==> src/rtl/sixtyfourbit_sub_seq.sv <==
// Multi-cycle WIDTH-bit subtractor (diff = a - b - bin), one SLICE_W slice per clock, valid/ready on both sides.
// Optional signed-overflow output ovf is built when SUB_OVERFLOW_EN is defined.
module sixtyfourbit_sub_seq #(
    parameter int WIDTH   = 64,
    parameter int SLICE_W = 32
) (
    input  logic             clk,
    input  logic             rst_n,
    input  logic             in_valid,
    output logic             in_ready,
    input  logic [WIDTH-1:0] a,
    input  logic [WIDTH-1:0] b,
    input  logic             bin,
    output logic             out_valid,
    input  logic             out_ready,
    output logic [WIDTH-1:0] diff,
    output logic             bout
`ifdef SUB_OVERFLOW_EN
    ,
    output logic             ovf
`endif
);

    localparam int NSLICE = WIDTH / SLICE_W;
    localparam int IDX_W  = (NSLICE > 1) ? $clog2(NSLICE) : 1;

    typedef enum logic [1:0] {
        IDLE = 2'd0,
        RUN  = 2'd1,
        DONE = 2'd2
    } state_t;

    state_t             state_reg, state_next;
    logic [WIDTH-1:0]   a_reg, a_next;
    logic [WIDTH-1:0]   b_reg, b_next;
    logic [WIDTH-1:0]   diff_reg, diff_next;
    logic               borrow_reg, borrow_next;
    logic               bout_reg, bout_next;
    logic [IDX_W-1:0]   idx_reg, idx_next;

    logic [SLICE_W-1:0] a_slice [NSLICE];
    logic [SLICE_W-1:0] b_slice [NSLICE];
    logic [SLICE_W-1:0] a_sel;
    logic [SLICE_W-1:0] b_sel;
    logic [SLICE_W:0]   slice_res;
    logic               slice_borrow;
    logic               last_slice;
    logic               run_active;

    assign run_active = (state_reg == RUN);

    // Slice views of the latched operands, and per-slice write-back of the result
    generate
        for (genvar gi = 0; gi < NSLICE; gi++) begin : g_slice
            assign a_slice[gi] = a_reg[gi*SLICE_W +: SLICE_W];
            assign b_slice[gi] = b_reg[gi*SLICE_W +: SLICE_W];
            assign diff_next[gi*SLICE_W +: SLICE_W] =
                (run_active && (idx_reg == IDX_W'(gi))) ? slice_res[SLICE_W-1:0]
                                                        : diff_reg[gi*SLICE_W +: SLICE_W];
        end
    endgenerate

    assign a_sel        = a_slice[idx_reg];
    assign b_sel        = b_slice[idx_reg];
    // One extra MSB captures the borrow out of the slice as the sign of the result
    assign slice_res    = {1'b0, a_sel} - {1'b0, b_sel} - {{SLICE_W{1'b0}}, borrow_reg};
    assign slice_borrow = slice_res[SLICE_W];
    assign last_slice   = (idx_reg == IDX_W'(NSLICE - 1));

`ifdef SUB_OVERFLOW_EN
    logic ovf_reg, ovf_next;

    always_comb begin
        ovf_next = ovf_reg;
        if (run_active && last_slice) begin
            ovf_next = (a_reg[WIDTH-1] != b_reg[WIDTH-1]) &&
                       (slice_res[SLICE_W-1] != a_reg[WIDTH-1]);
        end
    end

    always_ff @(posedge clk) begin
        if (!rst_n) begin
            ovf_reg <= 1'b0;
        end else begin
            ovf_reg <= ovf_next;
        end
    end

    assign ovf = ovf_reg;
`endif

    always_comb begin
        state_next  = state_reg;
        a_next      = a_reg;
        b_next      = b_reg;
        borrow_next = borrow_reg;
        bout_next   = bout_reg;
        idx_next    = idx_reg;
        case (state_reg)
            IDLE: begin
                if (in_valid) begin
                    a_next      = a;
                    b_next      = b;
                    borrow_next = bin;
                    idx_next    = '0;
                    state_next  = RUN;
                end
            end
            RUN: begin
                borrow_next = slice_borrow;
                idx_next    = idx_reg + IDX_W'(1);
                if (last_slice) begin
                    bout_next  = slice_borrow;
                    idx_next   = '0;
                    state_next = DONE;
                end
            end
            DONE: begin
                // Returning to IDLE first keeps in_ready low for the handshake cycle
                if (out_ready) begin
                    state_next = IDLE;
                end
            end
            default: begin
                state_next = IDLE;
            end
        endcase
    end

    always_ff @(posedge clk) begin
        if (!rst_n) begin
            state_reg  <= IDLE;
            a_reg      <= '0;
            b_reg      <= '0;
            diff_reg   <= '0;
            borrow_reg <= 1'b0;
            bout_reg   <= 1'b0;
            idx_reg    <= '0;
        end else begin
            state_reg  <= state_next;
            a_reg      <= a_next;
            b_reg      <= b_next;
            diff_reg   <= diff_next;
            borrow_reg <= borrow_next;
            bout_reg   <= bout_next;
            idx_reg    <= idx_next;
        end
    end

    assign in_ready  = (state_reg == IDLE);
    assign out_valid = (state_reg == DONE);
    assign diff      = diff_reg;
    assign bout      = bout_reg;

endmodule

==> config.mk <==
export PLATFORM = ihp-sg13g2
export DESIGN_NAME = sixtyfourbit_sub_seq
export DESIGN_NICKNAME = d
export VERILOG_FILES = /design/src/rtl/sixtyfourbit_sub_seq.sv
export SDC_FILE = /design/constraint.sdc
export NUM_CORES = 1
export LEC_CHECK = 0
export ABC_AREA = 0
export BUFFER_PORTS_ARGS = -buffer_cell sg13g2_buf_2
export CORE_MARGIN = 24
export CORE_UTILIZATION = 55
export DETAILED_ROUTE_END_ITERATION = 7
export PLACE_DENSITY = 0.88
export SYNTH_ARGS = -nofsm -noshare
export SYNTH_HDL_FRONTEND = slang
export SYNTH_SLANG_ARGS = --single-unit
==> constraint.sdc <==
create_clock -name clk -period 2.9 [get_ports clk]
set_clock_uncertainty 0.2 [all_clocks]
set_input_delay 0.145 -clock clk [delete_from_list [all_inputs] [get_ports clk]]
set_output_delay 0.145 -clock clk [all_outputs]
set_load 0.05 [all_outputs]
# Word level (Yosys, flattened, before mapping)
# Cells that the tools add are included.
# totals
register_bits	197
wordCells	42
out_inout_bits	67
# classes
eq_ne	5
add_sub_neg	3
n_bitwise	2
n_lt_le_gt_ge	1
n_reduce_logical	8
muxes	15
# ops
operator	n
2-to-1 mux 32 bit	6
subtractor 32 x 32 -> 33 bit	1
subtractor 33 x 1 -> 33 bit	1
2-to-1 mux 2 bit	3
one-hot mux 2 bit (3 select lines)	1
AND reduction 2 bit	3
!= test 2 bit (second input constant)	2
one-hot mux 1 bit (2 select lines)	2
2-to-1 mux 1 bit	3
AND reduction 3 bit	1
== test 2 x 1 -> 1 bit (second input constant)	1
== test 2 bit (second input constant)	1
greater-or-equal comparator 2 bit (second input constant)	1
logical AND 1 bit	2
logical NOT 2 bit	1
!= test 2 x 1 -> 1 bit (second input constant)	1
inverter 1 -> 2 bit	1
nonzero test 2 bit	1
adder 1 bit (second input constant)	1
inverter 1 bit	1

# Longest topological paths before layout
# Gate-level depths: netlist (run 1).
# depth
word_depth	7
depth_mapped	18
ltp_nobuf	12

# Worst setup path after synthesis (run 1)
# Ideal clock, no wire load.
# synth_timing
path_kind	flip-flop to flip-flop
from	reg idx_reg
to	reg diff_reg[31], in the netlist diff[31]
path_slack_ns	0.622
stages_incl_launch_ff	15
required_ns	2.581
arrival_time_ns	1.959
n_path_buf	2
path_cell_list	dfrbpq_1 -> buf_16 -> mux2_2 -> nor2b_2 -> a221oi_1 -> nand3b_1 -> buf_8 -> a221oi_1 -> o21ai_1 -> a21oi_2 -> o21ai_1 -> a21oi_2 -> o21ai_1 -> mux2_2 -> nand2_2
# synth_between
elab_chain_len	6
# synth_rtl
element	line_no	source
start: declaration	39	logic [IDX_W-1:0] idx_reg, idx_next;
start signal: assignment	146	idx_reg <= idx_next;
inverter 1 -> 2 bit (not written as such)	63, 64	
2-to-1 mux 32 bit (on tied branches) (3 in a row)	63, 64	
subtractor 32 x 32 -> 33 bit	66	assign slice_res = {1'b0, a_sel} - {1'b0, b_sel} - {{SLICE_W{1'b0}}, borrow_reg};
subtractor 33 x 1 -> 33 bit	66	
end signal: assignment	143	diff_reg <= diff_next;
end: declaration	36	logic [WIDTH-1:0] diff_reg, diff_next;
# Several ways; a longest one is shown, not always the timed one. The select of a mux whose other input is x is not followed.
# A chain may end at the register's enable or synchronous reset.

# Worst setup path in the final report (run 1)
# Ends and elaborated chain as after synthesis.

==> results by group, run 1 <==
Worst hold path
  • Hold crit path type: input pin to flip-flop

Yosys
  • Synth cell count leaders: 217 x a21oi_1, 198 x nand2_1, 197 x dfrbpq_1
  • Register area share after synthesis: 0.458
  • Post-synthesis cell type count: 37
  • Post-Syn Area: 0.0211 mm2
  • Ranking of synthesized cells by area: dfrbpq_1 46%, a21oi_1 9.3%, nand2_1 6.8%
  • Most numerous cell in the Yosys netlist: a21oi_1
  • Synth top area share: 0.458
  • Mux share of post-synthesis cell area: 0.0244
  • Post-synth top flop: dfrbpq_1
  • Syn Area/Cell: 15.0 um2
  • Largest family of logic cells by synthesized area: simple AND/OR/NAND/NOR gates
  • Yosys top cell by area: dfrbpq_1
  • XOR/XNOR Fraction of Synth Area: 0.0730
  • Post-synthesis compound-gate area fraction: 0.154
  • Post-Syn Instances: 1409
  • Synthesized flop and latch total: about 200
  • Yosys warns: 1
  • Simple-gate share of the synthesized area: 0.239

Final layout
  • FILL cells: 1529
  • Antenna diode count: 0
  • Syn-to-layout area delta: 34.7%
  • Net count reported at finish: roughly 2200
  • Fin cells: a little over 2000
  • Share of cells above drive strength 1: 0.131

Worst setup path
  • CP max FO: 8
  • CP max stage delay: just over 0.3 ns
  • Worst path slowest cell: dfrbpq_1
  • Critical path launch point type: flip-flop
  • Worst setup EP type: flip-flop
  • Most frequent CP cell: o21ai_1
  • Critical Path, Cell by Cell: buf_2 > buf_1 > buf_1 > nor2_1 > a21oi_1 > nor2_1 > o21ai_1 > nand4_1 > and2_1 > o21ai_1 > a21oi_2 > o21ai_1 > mux2_2 > nand2_2
  • CP Data Required Time: 2.95 ns
  • Critical path buffer and inverter count: 3
  • Cell family with the largest share of critical-path delay: compound AO/OA/AOI/OAI gates
  • Critical path class: flip-flop to flip-flop
  • Worst path arrival time: roughly 2.8 ns

STA
  • Fin Hold WS: 0.0378 ns
  • Pins over their slew limit: 0
  • Slew @ Worst Pin: between 0.3 and 0.4 ns
  • Max-fanout violation count: 1
  • Final setup viols: 0
  • Post-Route Setup TNS: 0 ns
  • Worst setup margin: around 0.16 ns
  • Period utilisation layout: 0.944
  • Tmin final: roughly 2.7 ns
  • FMAX: between 300 and 400 MHz
  • Slew margin rel.: 0.862
  • Final-report hold violation count: 0

Clock network
  • CTS Buf Count: 49
  • Skew-Pair Late Insertion Delay: roughly 0.38 ns
  • Clock transition at path regs: around 0.030 ns
  • Root Buffer: buf_8
  • H-tree lvl count: 5
  • Maximum buffer depth of the clock tree: 3
  • CTS tree: done
  • TritonCTS Sinks: between 150 and 200

Run status
  • Status: finished, violations left
  • Failing checks: max-fanout violations

Power and ir drop
  • Tot Pwr: just over 8000 uW
  • Worst VDD drop: 4.60 mV
  • PwrDens: 289 mW/mm2
  • LEAKAGE: between 0.8 and 0.9 uW

Floorplanning
  • Initial Util: 0.560
  • Total die area: between 0.05 and 0.06 mm2
  • Total I/O pin count: 200
  • Well tap count: 0
  • Area of the core: around 0.038 mm2
  • Cell Rows: 51
  • Die Y: between 200 and 250 um
  • Die Wd: between 200 and 250 um

Global route
  • GRT Total Usage: 0.123
  • Largest net degree at the start of global routing: 17
  • Global-route wire length before repair: approximately 84 mm
  • Initial antenna violation count: 0
  • Vias in the first global route: between 10000 and 15000
  • GRT Residual Overflow: 0

Placement
  • Number of I/O port buffers: 199
  • Pre-CTS setup slack: ~0.15 ns
  • Final RePlAce weighted congestion: 0.520
  • # placed instances: roughly 1800
  • Hpwl dp: just under 40 mm

Drt
  • Via count: around 12000
  • 1st-iter DRT viols: ~900
  • DRT Pass-1 Iters: 5
  • Number of remaining DRC errors: 0
  • Drt wl/cell: between 20 and 30 um
  • Drt total wl: roughly 56 mm
  • DRT antenna net count: 0
  • Via density: around 6.0

Flow run
  • Max Cap Violations: 0
## placed cells by master (no fill, tap or decap), drive strengths merged, types with 32 or more instances in the layout
cell	n
dlygate4sd3	147
nand2b	44
inv	35
nand3	144
o21ai	91
buf	391
nand2	199
xnor2	68
dfrbpq	197
and2	36
tiehi	197
xor2	38
a21oi	220
nor2	88
nor2b	32
## cell families (layout without fill, tap and decap cells)
logic type                after synthesis  after routing
muxes                                  28             28
buffers and inverters                 133            573
DFF                                   197            197
AOI/OAI and AO/OA                     344            344
other                                   1            197
xor gates and xnor gates              106            106
and+or+nand+nor                       600            600
## area by class of cell
class | count | area, um2 | share of cell area
clock buffer | 49 | 1500 | 0.0530
clock inverter | 5 | 27.2 | 0.000959
inverter | 30 | 169 | 0.00594
multi-input combinational | 1078 | 10400 | 0.365
sequential | 197 | 9650 | 0.340
tie | 197 | 1430 | 0.0504
timing repair buffer | 489 | 5250 | 0.185
## final timing paths
check,start,endpoint,slack (ns),depth (start not counted)
max,idx_reg,diff[31],0.16,14
min,in_valid,a_reg[12],0.04,5
max reg2reg,idx_reg,diff[31],0.16,14
min reg2reg,diff[61],diff[61],0.10,2
## worst register-to-register path, stage by stage, from the launching register on
cell,delay [ns]
dfrbpq_1,0.31
buf_2,0.18
buf_1,0.16
buf_1,0.18
nor2_1,0.10
a21oi_1,0.13
nor2_1,0.09
o21ai_1,0.15
nand4_1,0.17
and2_1,0.14
o21ai_1,0.20
a21oi_2,0.16
o21ai_1,0.19
mux2_2,0.23
nand2_2,0.03
## through the flow
step / area, um2 / util
after floorplan: 22500 / -
after global placement: 24400 / 0.648
after detailed placement: 24400 / 0.648
after CTS: 28300 / 0.752
after global routing: 28400 / 0.754
final: 28400 / 0.754
## where the power goes
group	total, uW	switching (uW)	internal [uW]
sequential	4030	96.9	3930
clock	2520	871	1640
combinational	1660	1000	659
total	8200	1970	6230
## metal layers
metal   track usage  up-vias  routed length, um
Metal5            0        -                 50
Metal4       0.0200        4               5210
Metal3        0.175      647              22600
Metal2        0.312     5705              28200
Metal1            -     6016                  -
## repair_timing
item,CTS,global route
gates resized for setup,0,3
hold endpoints to repair,147,0
hold buffers,147,0
setup endpoints to repair,0,11
setup buffers,0,6
Note: power is estimated with default switching activity, not from simulation.
==> inputs of run 2 (changes only) <==
--- a/config.mk
+++ b/config.mk
@@ -10,5 +10,5 @@
 export CORE_MARGIN = 24
-export CORE_UTILIZATION = 55
+export CORE_UTILIZATION = 30
 export DETAILED_ROUTE_END_ITERATION = 7
-export PLACE_DENSITY = 0.88
+export PLACE_DENSITY = 0.57
 export SYNTH_ARGS = -nofsm -noshare
==> constraint.sdc (replaced) <==
create_clock -name clk -period 3.4 [get_ports clk]
set_clock_uncertainty 0.2 [all_clocks]
set_input_delay 0.51 -clock clk [delete_from_list [all_inputs] [get_ports clk]]
set_output_delay 0.51 -clock clk [all_outputs]
set_load 0.05 [all_outputs]
==> run 2 against run 1 <==
  * The flow still finishes with violations (max-fanout violations)
  * Worst setup slack improved by 0.40 ns
  * Clock-buffer cell count unchanged
  * Flip-flop and latch count unchanged
  * Critical path depth is 1 lower
  * Fmax shrank 3.4%
  * Final cell count decreased by 7.4%
  * Combinational power down 23%
  * Global-route usage fell by 5.4 points
  * Core utilization shrank 38 points
==> results by group, run 2 (synthesized netlist as in run 1, its figures left out) <==
Power and ir drop
  • Worst VDD drop: 5.73 mV
  • PwrDens: around 260 mW/mm2
  • LEAKAGE: around 2.8 uW

Drt
  • Drt total wl: just over 50 mm
  • DRT Pass-1 Iters: 4
  • DRT antenna net count: 0
  • Via density: ~5.5
  • Drt wl/cell: 27.3 um
  • Via count: approximately 10000
  • 1st-iter DRT viols: roughly 410
  • Number of remaining DRC errors: 0

Floorplanning
  • Die Wd: approximately 310 um
  • Initial Util: 0.305
  • Total die area: 0.0980 mm2
  • Cell Rows: slightly below 70
  • Well tap count: 0
  • Area of the core: approximately 0.069 mm2
  • Die Y: 313 um
  • Total I/O pin count: 200

STA
  • Post-Route Setup TNS: 0 ns
  • Period utilisation layout: 0.833
  • Slew margin rel.: 0.847
  • FMAX: approximately 350 MHz
  • RSZ-0062 raised after global routing: false
  • Pins over their slew limit: 0
  • Tmin final: roughly 2.8 ns
  • Max-fanout violation count: 1
  • Final setup viols: 0
  • Slew @ Worst Pin: 0.384 ns
  • Final-report hold violation count: 0

Final layout
  • Commonest cells after routing, fill and taps aside: 217 x a21oi_1, 202 x buf_2, 198 x nand2_1, 197 x dfrbpq_1, 197 x tiehi
  • Sequential Area: 0.00965 mm2
  • Net count reported at finish: a little over 2000
  • Multi-input logic area: slightly above 0.01 mm2
  • Syn-to-layout area delta: 23.1%
  • Final Util: 0.375
  • Share of cells above drive strength 1: 0.139
  • FILL cells: approximately 4500
  • Commonest non-fill, non-tap cell in the layout: a21oi_1
  • Antenna diode count: 0

Global route
  • Metal2 usage: 0.155
  • Busiest layer in global routing: Metal2
  • Initial antenna violation count: 0
  • GRT Total Usage: 0.0689
  • GRT Residual Overflow: 0
  • Largest net degree at the start of global routing: 17
  • Global-route wire length before repair: a little under 80 mm
  • Vias in the first global route: ~11000
  • GR Util Metal3: 0.123
  • Metal4 Track Usage GR: 0

Worst setup path
  • CP max stage delay: approximately 0.34 ns
  • Worst path arrival time: between 2 and 3 ns
  • Worst setup EP type: flip-flop
  • Critical path launch point type: flip-flop
  • CP Data Required Time: 3.46 ns
  • CP max FO: 8
  • Worst path slowest cell: nor4_1
  • Critical Path, Cell by Cell: inv_4 > buf_1 > mux2_1 > nor3_1 > o21ai_1 > a221oi_1 > nor3_1 > nor4_1 > and2_1 > a21oi_2 > o21ai_1 > mux2_2 > nand2_2
  • Critical path class: flip-flop to flip-flop

Clock network
  • Post-CTS Setup Inserts: 0
  • Maximum buffer depth of the clock tree: 3
  • Root Buffer: buf_8
  • TritonCTS Sinks: 197
  • Skew-Pair Late Insertion Delay: between 0.3 and 0.4 ns
  • Clock transition at path regs: approximately 0.030 ns
  • CTS Buf Count: 49
  • # hold bufs at CTS: 0
  • H-tree lvl count: 5
  • CTS resizes: 0
  • CTS tree: done

Placement
  • Hpwl dp: around 43 mm
  • Final RePlAce weighted congestion: 0.526
  • Number of I/O port buffers: between 150 and 200

Worst hold path
  • Hold crit path type: input pin to flip-flop

Run status
  • Failing checks: max-fanout violations
  • Status: finished, violations left

Flow run
  • Max Cap Violations: 0
==> run 2: cell types whose count changed in the layout (fill, tap and decap cells not counted), sizes merged <==
cell,before,now
dlygate4sd3,147,0
buf,391,387
==> run 2: power breakdown <==
group / internal, uW / switching (uW)
clock network: 1400 / 734
logic: 464 / 814
registers: 3350 / 77.2
==> run 2: critical path, delay by kind of cell (launching register included) <==
family	cells	cell delay [ns]
simple gates	5	0.80
compound gates	4	0.66
mux	2	0.48
buf+inv	2	0.31
flops	1	0.25
==> run 2: through the flow <==
stage	area (um2)	hold WS [ns]	total power (uW)	setup WS, ns	std cells
3_3_place_gp	24400	0.0914	4740	0.666	1840
2_1_floorplan	22500	0.0774	4340	1.12	1605
6_report	25900	0.0977	6850	0.567	1894
4_1_cts	25900	0.0605	6920	0.584	1894
3_5_place_dp	24400	0.0895	4760	0.597	1840
5_1_grt	25900	0.0506	7170	0.376	1894
==> run 2: path summary, 6_finish.rpt <==
| check | end | slack, ns | cells past startpoint | startpoint |
|---|---|---|---|---|
| setup / recovery | diff[31] | 0.57 | 13 | idx_reg |
| hold / removal | a_reg[35] | 0.1 | 3 | a[35] |
| setup reg to reg | diff[31] | 0.57 | 13 | idx_reg |
| hold reg to reg | diff[29] | 0.1 | 2 | diff[29] |
==> run 2: per-layer routing <==
metal,routed length (um),share of wire
Metal2,26100,0.50
Metal3,25300,0.49
Metal4,351,0.0068
Metal5,0,0
==> run 2: cell type report <==
| cell class | instances | share of cell area |
|---|---|---|
| clock buffer | 49 | 0.0580 |
| clock inverter | 5 | 0.00105 |
| inverter | 30 | 0.00650 |
| tie | 197 | 0.0551 |
| sequential | 197 | 0.372 |
| timing repair buffer | 338 | 0.109 |
| multi-input combinational | 1078 | 0.399 |
==> inputs of run 3 (changes only) <==
Settings changed: PLACE_DENSITY 0.57 to 0.58.
Clock period 3.4 ns to 2.5 ns, I/O delays scaled along.
==> run 3 against run 2 <==
  * The run still ends with max-fanout violations unresolved
  * Cell area grew 11%
  * Highest routed layer is now Metal5
  * Flip-flop and latch count is the same
  * Fmax rose by 21%
  * Combinational power up 59%
  * Clock-buffer cell count unchanged
  * Register-to-register slack got worse by 0.41 ns
  * Worst setup slack worse by 0.41 ns
==> results by group, run 3 (synthesized netlist as in run 1, its figures left out) <==
Run status
  • Status: finished, violations left
  • Failing checks: max-fanout violations

Placement
  • Hpwl dp: 44.3 mm
  • Final RePlAce weighted congestion: about 0.53
  • Area of placed instances: 0.0251 mm2
  • Number of I/O port buffers: ~200

Drt
  • DRT antenna net count: 0
  • 1st-iter DRT viols: 449
  • WL Metal2: between 20 and 30 mm
  • Via density: ~5.4
  • Number of remaining DRC errors: 0
  • Metal4 routed WL: roughly 700 um
  • Via count: between 10000 and 15000
  • Drt wl/cell: roughly 26 um
  • Length of routed Metal3 wiring: ~26 mm
  • DRT Pass-1 Iters: 5
  • Drt total wl: between 50 and 60 mm

Clock network
  • Clock transition at path regs: approximately 0.030 ns
  • CTS Buf Count: around 50
  • TritonCTS Sinks: approximately 200
  • Root Buffer: buf_8
  • Skew-Pair Late Insertion Delay: about 0.38 ns
  • H-tree lvl count: 5
  • Maximum buffer depth of the clock tree: 3
  • CTS tree: done

STA
  • Tmin final: around 2.3 ns
  • Final-report hold violation count: 0
  • Slew margin rel.: 0.839
  • FMAX: about 430 MHz
  • Period utilisation layout: 0.939
  • Max-fanout violation count: 1
  • Pins over their slew limit: 0
  • RSZ-0062 raised after global routing: true
  • Slew @ Worst Pin: roughly 0.4 ns
  • Post-Route Setup TNS: 0 ns
  • Final setup viols: 0

Power and ir drop
  • LEAKAGE: between 2 and 3 uW
  • Worst VDD drop: 14.5 mV
  • PwrDens: between 300 and 400 mW/mm2
  • Logic gate share of total power: 0.211
  • Switching portion of total power: 0.236
  • Int Pwr: ~7300 uW
  • Sequential Power Share: 0.486
  • Tot Pwr: 9590 uW
  • Clock power share: 0.303
  • Switching power: between 2000 and 2500 uW

Worst setup path
  • Critical Path, Cell by Cell: buf_8 > inv_8 > buf_16 > buf_8 > mux2_2 > a22oi_1 > nor2b_1 > o21ai_1 > and2_2 > buf_1 > and2_1 > o21ai_1 > a21oi_2 > o21ai_1 > mux2_2 > nand2_2
  • Worst path slowest cell: mux2_2
  • Worst path arrival time: 2.41 ns
  • Critical path launch point type: flip-flop
  • Worst setup EP type: flip-flop
  • CP max stage delay: ~0.22 ns
  • CP Data Required Time: between 2 and 3 ns
  • Critical path class: flip-flop to flip-flop
  • CP max FO: 8
  • Most frequent CP cell: o21ai_1

Floorplanning
  • Well tap count: 0
  • Area of the core: approximately 0.069 mm2
  • Die Y: about 310 um
  • Total die area: ~0.1 mm2
  • Die Wd: approximately 310 um
  • Cell Rows: 69
  • Initial Util: 0.305
  • Total I/O pin count: 200

Final layout
  • Design Area, Final: slightly below 0.03 mm2
  • Syn-to-layout area delta: 37.0%
  • Final Util: 0.418
  • Commonest non-fill, non-tap cell in the layout: buf_2
  • Share of cells above drive strength 1: 0.143
  • Sequential Area: 0.00965 mm2
  • Commonest cells after routing, fill and taps aside: 220 x buf_2, 217 x a21oi_1, 198 x nand2_1, 197 x tiehi, 196 x dfrbpq_1
  • Antenna diode count: 0
  • Net count reported at finish: between 2000 and 2500
  • FILL cells: roughly 4400
  • Multi-input logic area: ~0.010 mm2

Flow run
  • Max Cap Violations: 0

Global route
  • GRT Total Usage: 0.0724
  • Initial antenna violation count: 0
  • Vias in the first global route: around 12000
  • Largest net degree at the start of global routing: 17
  • Global-route wire length before repair: around 82 mm
  • GRT Residual Overflow: 0

Worst hold path
  • Hold crit path type: input pin to flip-flop
run 3: final timing paths:
path	start	to	slack (ns)	cells past startpoint
max	idx_reg	diff[31]	0.15	16
max reg2reg	idx_reg	diff[31]	0.15	16
min reg2reg	diff[59]	diff[59]	0.09	2
min	a[23]	a_reg[23]	0.03	3
run 3: final cells by class:
cell class	count	area share
clock buffers	49	0.0521
clock inverters	5	0.000943
inverters	30	0.00609
multi-input cells	1078	0.359
flip-flops and latches	197	0.334
tie cells	197	0.0495
repair buffers	549	0.198
run 3: power by group through the flow:
stage / sequential (uW) / clock [uW] / combinational [uW]
floorplan: 4820 / 0 / 1080
global placement: 4700 / 0 / 1870
detailed placement: 4700 / 0 / 1890
CTS: 4660 / 2960 / 2020
global route: 4680 / 3100 / 2270
finish: 4660 / 2900 / 2030
run 3: worst max-delay path, delay by kind of cell, from the launching register on:
| family | cells | cell delay (ns) |
|---|---|---|
| AO/OA/AOI/OAI | 5 | 0.68 |
| flip-flops | 1 | 0.20 |
| multiplexers | 2 | 0.41 |
| buffers and inverters | 5 | 0.37 |
| AND/OR/NAND/NOR | 4 | 0.35 |
run 3: through the flow:
step	hold slack (ns)	instances	setup WS (ns)
after CTS	0.00569	2093	0.0315
after global placement	0.0833	1911	0.0647
final	0.0335	2105	0.153
after detailed placement	0.0904	1911	0.0375
after global routing	0.0144	2105	-0.0121
after floorplan	0.0774	1605	0.222
run 3: timing repair:
item                                    in CTS  in global routing
endpoints found under the setup margin       0                 26
hold buffers                               128                  0
setup buffers                                0                 12
resized for setup                            0                 18
endpoints found under the hold margin      128                  0
run 3: metal layers:
layer | vias to the layer above | global-route usage | share of wire
Metal1 | 6145 | - | -
Metal2 | 5048 | 0.164 | 0.50
Metal3 | 127 | 0.129 | 0.48
Metal4 | 4 | 0.0000433 | 0.013
Metal5 | - | 0 | 0.00017
